File: config.mk
export PLATFORM = ihp-sg13g2
export DESIGN_NAME = vppm_pwm_gen
export DESIGN_NICKNAME = d
export VERILOG_FILES = /design/src/rtl/vppm_pwm_pkg.sv /design/src/rtl/vppm_pwm_channel.sv /design/src/rtl/vppm_pwm_gen.sv
export SDC_FILE = /design/constraint.sdc
export NUM_CORES = 2
export LEC_CHECK = 0
export BUFFER_PORTS_ARGS = -buffer_cell sg13g2_buf_2
export CAP_MARGIN = 0
export CELL_PAD_IN_SITES_DETAIL_PLACEMENT = 0
export CELL_PAD_IN_SITES_GLOBAL_PLACEMENT = 1
export CORE_ASPECT_RATIO = 1.2
export CORE_UTILIZATION = 55
export DETAILED_ROUTE_END_ITERATION = 7
export GPL_TIMING_DRIVEN = 0
export PLACE_DENSITY = 0.86
export SLEW_MARGIN = 20
export SYNTH_ARGS = -nofsm -noshare
export SYNTH_HDL_FRONTEND = slang
export SYNTH_SLANG_ARGS = --single-unit
File: constraint.sdc
create_clock -name clk_50 -period 12.6 [get_ports clk_50]
set_clock_uncertainty 0.05 [all_clocks]
set_input_delay 2.52 -clock clk_50 [delete_from_list [all_inputs] [get_ports clk_50]]
set_output_delay 2.52 -clock clk_50 [all_outputs]
set_load 0.01 [all_outputs]
File: src/rtl/vppm_pwm_pkg.sv
// Shared types for the multi-channel PWM/VPPM generator: default value width,
// channel mode and the per-channel configuration record.
package vppm_pwm_pkg;

  localparam int PWM_W = 26;

  typedef enum logic {
    MODE_PWM  = 1'b0,
    MODE_VPPM = 1'b1
  } mode_e;

  typedef struct packed {
    logic [PWM_W-1:0] duty;
    logic [PWM_W-1:0] delay;
    mode_e            mode;
  } ch_cfg_t;

endpackage

File: src/rtl/vppm_pwm_channel.sv
// One output channel: pending/shadow config, sampled VPPM symbol bit,
// delay clamp and the registered compare against the shared counter.
module vppm_pwm_channel
  import vppm_pwm_pkg::*;
#(
  parameter int W = PWM_W
) (
  input  logic         clk_50,
  input  logic         rst_n,
  input  logic         en,
  input  logic         wr,
  input  logic         commit,
  input  ch_cfg_t      cfg_in,
  input  logic         sym_in,
  input  logic [W-1:0] cnt,
  input  logic [W-1:0] p_act,
  output logic         pending,
  output logic         pwm_out
);

  ch_cfg_t      pend_q, pend_d, shadow_q, shadow_d;
  logic         pending_q, pending_d;
  logic         sym_q, sym_d;
  logic         pwm_q, pwm_d;
  logic [W-1:0] duty, delay, dly_c, pos;
  logic         hi;

  always_ff @(posedge clk_50 or negedge rst_n) begin
    if (!rst_n) begin
      pend_q    <= '0;
      shadow_q  <= '0;
      pending_q <= 1'b0;
      sym_q     <= 1'b0;
      pwm_q     <= 1'b0;
    end else begin
      pend_q    <= pend_d;
      shadow_q  <= shadow_d;
      pending_q <= pending_d;
      sym_q     <= sym_d;
      pwm_q     <= pwm_d;
    end
  end

  // A write landing on the commit cycle bypasses the pending slot entirely.
  always_comb begin
    pend_d    = pend_q;
    pending_d = pending_q;
    shadow_d  = shadow_q;
    sym_d     = sym_q;
    if (commit) begin
      pending_d = 1'b0;
      sym_d     = sym_in;
      if (wr) shadow_d = cfg_in;
      else if (pending_q) shadow_d = pend_q;
    end else if (wr) begin
      pend_d    = cfg_in;
      pending_d = 1'b1;
    end
  end

  always_comb begin
    duty  = W'(shadow_q.duty);
    delay = W'(shadow_q.delay);
    dly_c = (delay >= p_act) ? p_act - W'(1) : delay;
    // Modular subtraction: result is always < p_act, so W bits suffice.
    pos   = cnt - dly_c + ((cnt < dly_c) ? p_act : '0);
    if (duty == '0) hi = 1'b0;
    else if (duty >= p_act) hi = 1'b1;
    else if (shadow_q.mode == MODE_VPPM) hi = sym_q ? (cnt >= p_act - duty) : (cnt < duty);
    else hi = (pos < duty);
    pwm_d = en & hi;
  end

  assign pending = pending_q;
  assign pwm_out = pwm_q;

endmodule

File: src/rtl/vppm_pwm_gen.sv
// Multi-channel PWM/VPPM generator: shared period counter and period shadow,
// config write decode and per-channel instances committing at period wrap.
module vppm_pwm_gen
  import vppm_pwm_pkg::*;
#(
  parameter int  CH         = 4,
  parameter int  W          = PWM_W,
  parameter int  DEF_PERIOD = 5000,
  localparam int CHW        = (CH > 1) ? $clog2(CH) : 1
) (
  input  logic           clk_50,
  input  logic           rst_n,
  input  logic           en,
  input  logic [W-1:0]   period,
  input  logic           cfg_valid,
  output logic           cfg_ready,
  input  logic [CHW-1:0] cfg_ch,
  input  logic [W-1:0]   cfg_duty,
  input  logic [W-1:0]   cfg_delay,
  input  logic           cfg_mode,
  input  logic [CH-1:0]  sym_bit,
  output logic [CH-1:0]  pwm_out,
  output logic           period_tick
);

  logic [W-1:0]  cnt_q, cnt_d, per_q, per_d, p_act;
  logic          tick_q, tick_d;
  logic          wrap, accept;
  logic [CH-1:0] pending, wr_vec;
  ch_cfg_t       cfg_in;

  always_ff @(posedge clk_50 or negedge rst_n) begin
    if (!rst_n) begin
      cnt_q  <= '0;
      per_q  <= W'(DEF_PERIOD);
      tick_q <= 1'b0;
    end else begin
      cnt_q  <= cnt_d;
      per_q  <= per_d;
      tick_q <= tick_d;
    end
  end

  // While disabled every cycle is a commit point, so config flows straight through.
  assign p_act = (per_q < W'(2)) ? W'(2) : per_q;
  assign wrap  = !en || (cnt_q == p_act - W'(1));

  always_comb begin
    cnt_d  = (!en || wrap) ? '0 : cnt_q + W'(1);
    per_d  = wrap ? period : per_q;
    tick_d = en && (cnt_q == '0);
  end

  // Handshake: a write transfers on a cycle with cfg_valid && cfg_ready; the
  // target channel stays not-ready until its pending write commits at wrap.
  always_comb begin
    cfg_ready = 1'b0;
    if (int'(cfg_ch) < CH) cfg_ready = !pending[cfg_ch];
  end

  assign accept = cfg_valid && cfg_ready;

  always_comb begin
    wr_vec = '0;
    for (int i = 0; i < CH; i++) wr_vec[i] = accept && (cfg_ch == CHW'(i));
  end

  always_comb begin
    cfg_in       = '0;
    cfg_in.duty  = PWM_W'(cfg_duty);
    cfg_in.delay = PWM_W'(cfg_delay);
    cfg_in.mode  = mode_e'(cfg_mode);
  end

  for (genvar i = 0; i < CH; i++) begin : g_ch
    vppm_pwm_channel #(.W(W)) u_ch (
      .clk_50  (clk_50),
      .rst_n   (rst_n),
      .en      (en),
      .wr      (wr_vec[i]),
      .commit  (wrap),
      .cfg_in  (cfg_in),
      .sym_in  (sym_bit[i]),
      .cnt     (cnt_q),
      .p_act   (p_act),
      .pending (pending[i]),
      .pwm_out (pwm_out[i])
    );
  end

  assign period_tick = tick_q;

endmodule

# After elaboration in Yosys (flattened, before gate mapping)
# Cells that the tools add are included.
# word_totals
regBits,489
inputBits,89
out_inout_bits,6
elab_cells,164
# op_classes
n_addsub,14
n_lt_le_gt_ge,26
eq_ne,4
muxes,44
bitwise_logic,5
n_reduce_logical,32
# ops
cell,n
$mux 53,8
$ge 26x26->1,12
$lt 26x26->1,12
$mux 26,10
$sub 26x26->26,8
$logic_not 26->1,5
$add 26x26->26,4
$add 26x1->26 const B,1
$eq 26x26->1,1
$lt 26x2->1 const B,1
$sub 26x1->26 const B,1
$mux 1,25
$reduce_and 2->1,8
$reduce_bool 2->1,8
$logic_and 1x1->1,6
$and 1x1->1,4
$eq 2x2->1 const B,2
$lt 2x3->1 const B,1
$bmux 1 s2,1
$eq 2x1->1 const B,1
$logic_not 1->1,2
$logic_not 2->1,1
$logic_or 1x1->1,2
$not 1->1,1

# Longest topological paths before layout
# logic_depth
word_depth,12
mapped_depth,52
depth_no_buf,32

# Hierarchy
# A second synthesis with hierarchy kept.
# unflattened
hier_cells,8287
hier_area_um2,103289.4
# modules_own_cells
mod,n_inst,cells_each,area_each_um2,seq_area_each_um2
vppm_pwm_channel,4,1969,24165.8,5339.8
vppm_pwm_gen,1,411,6626.1,2596.4

# Worst setup path after synthesis
# No wires, ideal clock.
# synth_path
path_type,register to register
from,register per_q[19]
to,register g_ch[3].u_ch.pwm_q
setup_ns,0.134
arrival_ns,5.453
required_time_ns,12.416
slack_ns,6.962
path_stages_with_launch,49
path_buffers,16
period_less_slack_ns,5.638
cell_sequence,dfrbpq_1 -> buf_16 -> nor4_2 -> nand4_1 -> or4_1 -> buf_4 -> nand3_1 -> a21o_2 -> buf_8 -> nand2_2 -> buf_8 -> mux2_1 -> buf_2 -> xnor2_1 -> buf_1 -> nand4_1 -> or4_1 -> buf_4 -> (+13 left out) -> a21o_1 -> buf_2 -> nand4_1 -> buf_4 -> a221oi_1 -> nor3_2 -> and2_1 -> buf_4 -> a221oi_1 -> buf_2 -> nor4_1 -> or4_1 -> nor4_2 -> xnor2_1 -> o21ai_1 -> nor3_2 -> nor4_2 -> nor4_2
# synth_via
elab_chain_cells,12
elab_cells_between_ends,18
cone_classes,add/sub (4); order compare (6); mux (7); bitwise (1)
# synth_rtl
element,line_no,rtl
from (decl),vppm_pwm_gen.sv:26,"logic [W-1:0] cnt_q, cnt_d, per_q, per_d, p_act;"
from (signal assigned),vppm_pwm_gen.sv:35,per_q <= W'(DEF_PERIOD);
from (signal assigned),vppm_pwm_gen.sv:39,per_q <= per_d;
$lt 26x2->1,vppm_pwm_gen.sv:45,assign p_act = (per_q < W'(2)) ? W'(2) : per_q;
$mux 26 (*),vppm_pwm_gen.sv:45,
$sub 26x1->26 / $ge 26x26->1 (equally long branches),vppm_pwm_channel.sv:64,dly_c = (delay >= p_act) ? p_act - W'(1) : delay;
$mux 26,vppm_pwm_channel.sv:64,
$lt 26x26->1,vppm_pwm_channel.sv:66,pos = cnt - dly_c + ((cnt < dly_c) ? p_act : '0);
$mux 26,vppm_pwm_channel.sv:66,
$add 26x26->26,vppm_pwm_channel.sv:66,
$lt 26x26->1,vppm_pwm_channel.sv:70,else hi = (pos < duty);
$mux 1,vppm_pwm_channel.sv:69,else if (shadow_q.mode == MODE_VPPM) hi = sym_q ? (cnt >= p_act - duty) : (cnt < duty);
$mux 1 (*),vppm_pwm_channel.sv:68,else if (duty >= p_act) hi = 1'b1;
$mux 1 (*),vppm_pwm_channel.sv:67,if (duty == '0) hi = 1'b0;
$and 1x1->1 (*),vppm_pwm_channel.sv:71,pwm_d = en & hi;
net g_ch[3].u_ch.pwm_d,vppm_pwm_channel.sv:24,"logic pwm_q, pwm_d;"
to (signal assigned),vppm_pwm_channel.sv:40,pwm_q <= pwm_d;
to (decl),vppm_pwm_channel.sv:24,
# The timed path passes the listed nets; every way through them passes the cells marked *.
# A chain may end at the register's enable or synchronous reset.

# Final worst setup path
# layout_path
from,register per_q[17]
to,register g_ch[2].u_ch.pwm_q
# layout_via
elab_chain_cells,12
elab_cells_between_ends,18
cone_classes,add/sub (4); order compare (6); mux (7); bitwise (1)
# layout_rtl
element,line_no
$lt 26x2->1,vppm_pwm_gen.sv:45
$mux 26 (*),vppm_pwm_gen.sv:45
$sub 26x1->26 / $ge 26x26->1 (equally long branches),vppm_pwm_channel.sv:64
$mux 26,vppm_pwm_channel.sv:64
$lt 26x26->1,vppm_pwm_channel.sv:66
$mux 26,vppm_pwm_channel.sv:66
$add 26x26->26,vppm_pwm_channel.sv:66
$lt 26x26->1,vppm_pwm_channel.sv:70
$mux 1,vppm_pwm_channel.sv:69
$mux 1 (*),vppm_pwm_channel.sv:68
$mux 1 (*),vppm_pwm_channel.sv:67
$and 1x1->1 (*),vppm_pwm_channel.sv:71
net g_ch[2].u_ch.pwm_d,vppm_pwm_channel.sv:24
to (signal assigned),vppm_pwm_channel.sv:40
to (decl),vppm_pwm_channel.sv:24
# Marks and branches as above.

==> results.md <==
- The flow ran to the end, but the final reports show violations.
- The checks that failed: max-fanout violations.
- The total of fill cells in the finished design is approximately 11,000.
- At the end of routability-driven placement, the weighted congestion stood at between 0.7 and 0.8.
- The max-slew headroom at the worst pin is between 40% and 50%.
- STA classifies the critical path endpoint as a register.
- The minimum clock period is roughly 11,000 ps.
- The total placed cells including tap cells is between 9,000 and 10,000.
- Among all cell types in the netlist, the one instantiated most often is sg13g2_buf_1.
- The final-report max-slew violation count is 0.
- The later pin in the worst-skew pair is clocked with a latency of 370 ps.
- Of the post-synthesis cell area, the dominant cell type holds 22.89%.
- In the synthesized netlist, the number of instances is ~8,600.
- Derived from the worst setup path, the maximum achievable clock frequency is around 88 MHz.
- The class of the most critical hold timing path is reg -> reg.
- 95 I/O pins were placed.
- The post-synthesis sequential element count is 489.
- Sorting the synthesized cells by area gives the leading types as sg13g2_dfrbpq_1 23%, sg13g2_mux2_1 7.4%, sg13g2_o21ai_1 7.0%.
- Buffers placed on the I/O ports in this run total 38.
- The combinational share of power is about three fifths.
- The total of max-cap violations is 0.
- The slowest cell on the critical path is sg13g2_buf_1.
- The pre-antenna-repair detailed-routing pass consisted of 5 iterations.
- The largest vdd supply drop is between 2 and 2.5 mV.
- The count of endpoints failing hold in the final timing report was 0.
- The required time reported for the critical path endpoint is roughly 13,000 ps.
- The total routed wirelength is between 400,000 and 500,000 um.
- The number of setup buffers added after CTS is 0.
- In the routed layout, each cell is associated on average with a via count of approximately 8.0.
- The largest net degree at the start of global routing is 17.
- The type of the setup path with the least slack is reg -> reg.
- The most numerous cell on the critical path is sg13g2_buf_1.
- At the pin with the least slew margin, the transition time is between 1000 and 1500 ps.
- The non-filler instance count after layout is 9,327.
- The reg2reg setup slack is 1250 ps.
- The H-tree level count is 4.
- The count of nets after finishing is 9,414.
- After detailed routing, the average wire length per cell comes to roughly 50 um.
- The root buffer cell is sg13g2_buf_16.
- In this design, the stage delay of the slowest critical-path cell is between 400 and 500 ps.
- In this run the cell area of the synthesized design comes to around 100,000 um^2.
- The worst-case reg-to-reg path depth is 55.
- The via count of the first global-routing pass is 64,380.
- The initial utilization of the core area, before any placement, comes to 55.23%.
- The power spent charging and discharging nets is 4786 uW.
- The arrival time of the worst setup path is approximately 11,000 ps.
- The repair_antennas step left the layout with diodes totalling 0.
- The TritonCTS clock tree is built.
- The number of max-fanout violations in the final report is 1.
- Cells with a size suffix above 1 make up under 10% of the layout.
- STA classifies the critical path startpoint as a register.
- The net count of the mapped netlist is about 8,700.
- The final HPWL from detailed placement is 396,500 um.
- Counting instances, the worst hold path has a depth of 1.
- The average cell area after synthesis is 12.12 um^2.
- The routed layout has between 70,000 and 80,000 vias.
- The synthesis-to-layout area growth is 7.834%.
- The die covers 222,200 um^2.
- The clock sink total is 489.
- Net switching is 45.40% of the power.
- The number of antenna violations at the first check in global routing was 5.
- The horizontal extent of the die is around 430 um.
- The cell taking the most area after synthesis is sg13g2_dfrbpq_1.
- In this run the remaining antenna-violating nets after routing total 0.
- The area of the core region is 189,500 um^2.
- Adding up every negative setup slack in the final design gives 0 ps.
- After synthesis, the most frequently instantiated cells are 975 x sg13g2_buf_1, 858 x sg13g2_nand2_1, 811 x sg13g2_o21ai_1.
- The post-detailed-route DRC marker count is 0.
- The number of gates resized after CTS was 0.
- For this run, the number of Yosys warnings is 1.
- The buffer depth of the longest clock path is 3.
- Dividing total power by cell area gives a power density of 93.41 nW/um^2.
- The share of total power dissipated in sequential elements is roughly 25%.
- From bottom edge to top edge, the die measures around 510 um.
- Setup repair after global routing left no endpoint under its margin.
- The internal power of the cells totals between 5000 and 6000 uW.
- The TritonCTS buffer count is 79.
- Global routing used between 20% and 30% of the available tracks across all layers.
- The clock network fraction of design power is between 10% and 20%.
- Setup violations remaining at the end of the flow were counted as 0.
- The number of hold buffers added after CTS was 0.
- The first global-routing pass estimated about 610,000 um of wire.
- In the finished design, the share of the clock period the worst path needs comes to 90.10%.
- The clock edge transition at the registers on the reported setup and hold paths is ~30 ps.
- The largest fanout on the critical path is 8.
- Among all flip-flop cells after synthesis, the most frequent one is sg13g2_dfrbpq_1.
- Global routing finished with a remaining overflow of 0.
- The tap cell instance count is 0.
- Sequential cells were found to cover 22.89% of the synthesized design area.
- The number of DRC markers in iteration 0 is about 11,000.
- The static leakage power is between 5 and 6 uW.
- The floorplan has 126 rows.
- The number of distinct library cell variants in the gate-level netlist after synthesis is 39.
[power groups by stage]
stage,Combinational (uW),Clock (uW),Sequential (uW)
after floorplan,4110,0,2660
after global placement,5760,0,2730
after detailed placement,6020,0,2690
after CTS,6050,1470,2670
after global routing,6650,1530,2690
final,6370,1500,2680
[worst max-delay path: cells and delay by family, from the launching register on]
family / cells / cell delay, ps
compound gates: 19 / 3400
buf+inv: 23 / 5270
flops: 1 / 160
mux: 1 / 150
simple gates: 12 / 2120
[flip-flops by register name, summed over array words and instances (netlist names)]
| signal | flops |
|---|---|
| per_q | 26 |
| g_ch.u_ch.shadow_q | 4 |
| g_ch.u_ch.pending | 4 |
| g_ch.u_ch.delay | 104 |
| g_ch.u_ch.duty | 104 |
| cnt_q | 26 |
| g_ch.u_ch.pend_q | 212 |
| period_tick | 1 |
| g_ch.u_ch.pwm_out | 4 |
| g_ch.u_ch.sym_q | 4 |
[final timing paths]
check	from	endpoint
max	per_q[17]$_DFFE_PN0P_	g_ch[2].u_ch.pwm_out$_DFF_PN0_
min	g_ch[2].u_ch.pend_q[9]$_DFFE_PN0P_	g_ch[2].u_ch.pend_q[9]$_DFFE_PN0P_
max reg2reg	per_q[17]$_DFFE_PN0P_	g_ch[2].u_ch.pwm_out$_DFF_PN0_
min reg2reg	g_ch[2].u_ch.pend_q[9]$_DFFE_PN0P_	g_ch[2].u_ch.pend_q[9]$_DFFE_PN0P_
max in group asynchronous	rst_n	g_ch[0].u_ch.duty[3]$_DFFE_PN0P_
min in group asynchronous	rst_n	g_ch[1].u_ch.delay[17]$_DFFE_PN0P_
[cell families (layout without fill, tap and decap cells)]
logic type / count (synthesis) / in the layout / share of synthesized area (%)
mux: 429 / 429 / 7.456
xor+xnor: 567 / 567 / 7.864
flops: 489 / 489 / 22.89
simple gates: 3498 / 3498 / 29.34
compound gates: 2106 / 2106 / 20.45
buf+inv: 1548 / 2238 / 12.00
[stage by stage]
stage / setup WS [ps] / util [%] / total power, uW / hold slack [ps] / cell area [um^2]
floorplan: 6962 / - / 6762 / 227.5 / 104700
global placement: 3231 / 55.41 / 8489 / 247.0 / 105000
detailed placement: 1908 / 57.59 / 8710 / 250.1 / 109100
CTS: 1875 / 59.55 / 10200 / 259.1 / 112900
global route: 1224 / 59.55 / 10880 / 181.0 / 112900
finish: 1247 / 59.55 / 10540 / 263.2 / 112900
[final cells by class]
type / instances / area (um^2) / share of cell area [%]
Buffer: 1283 / 11110 / 9.842
Clock buffer: 82 / 3720 / 3.296
Timing Repair Buffer: 607 / 4474 / 3.964
Clock inverter: 1 / 5.443 / 0.004823
Multi-Input combinational cell: 6600 / 68160 / 60.39
Sequential cell: 489 / 23960 / 21.22
Inverter: 265 / 1446 / 1.281
[layout by cell type (no fill, tap or decap), drive strengths merged, types with 121 or more instances in the layout]
cell,Yosys,routed
nor2b,200,200
xor2,154,154
or2,121,121
nand4,151,151
xnor2,413,413
a22oi,193,193
nand3,294,294
nor3,250,250
dfrbpq,489,489
inv,265,266
buf,1283,1972
and2,175,175
nor4,196,196
mux2,428,428
a21o,172,172
o21ai,811,811
nand2b,209,209
a21oi,697,697
nor2,797,797
nand2,865,865
a221oi,233,233
[layer usage]
layer | vias up | wire length, um | global-route usage (%)
Metal1 | 31290 | - | -
Metal2 | 34690 | 162400 | 55.14
Metal3 | 7819 | 190200 | 39.53
Metal4 | 967 | 90850 | 8.623
Metal5 | - | 16960 | 2.098
Note: power is estimated with default switching activity, not from simulation.
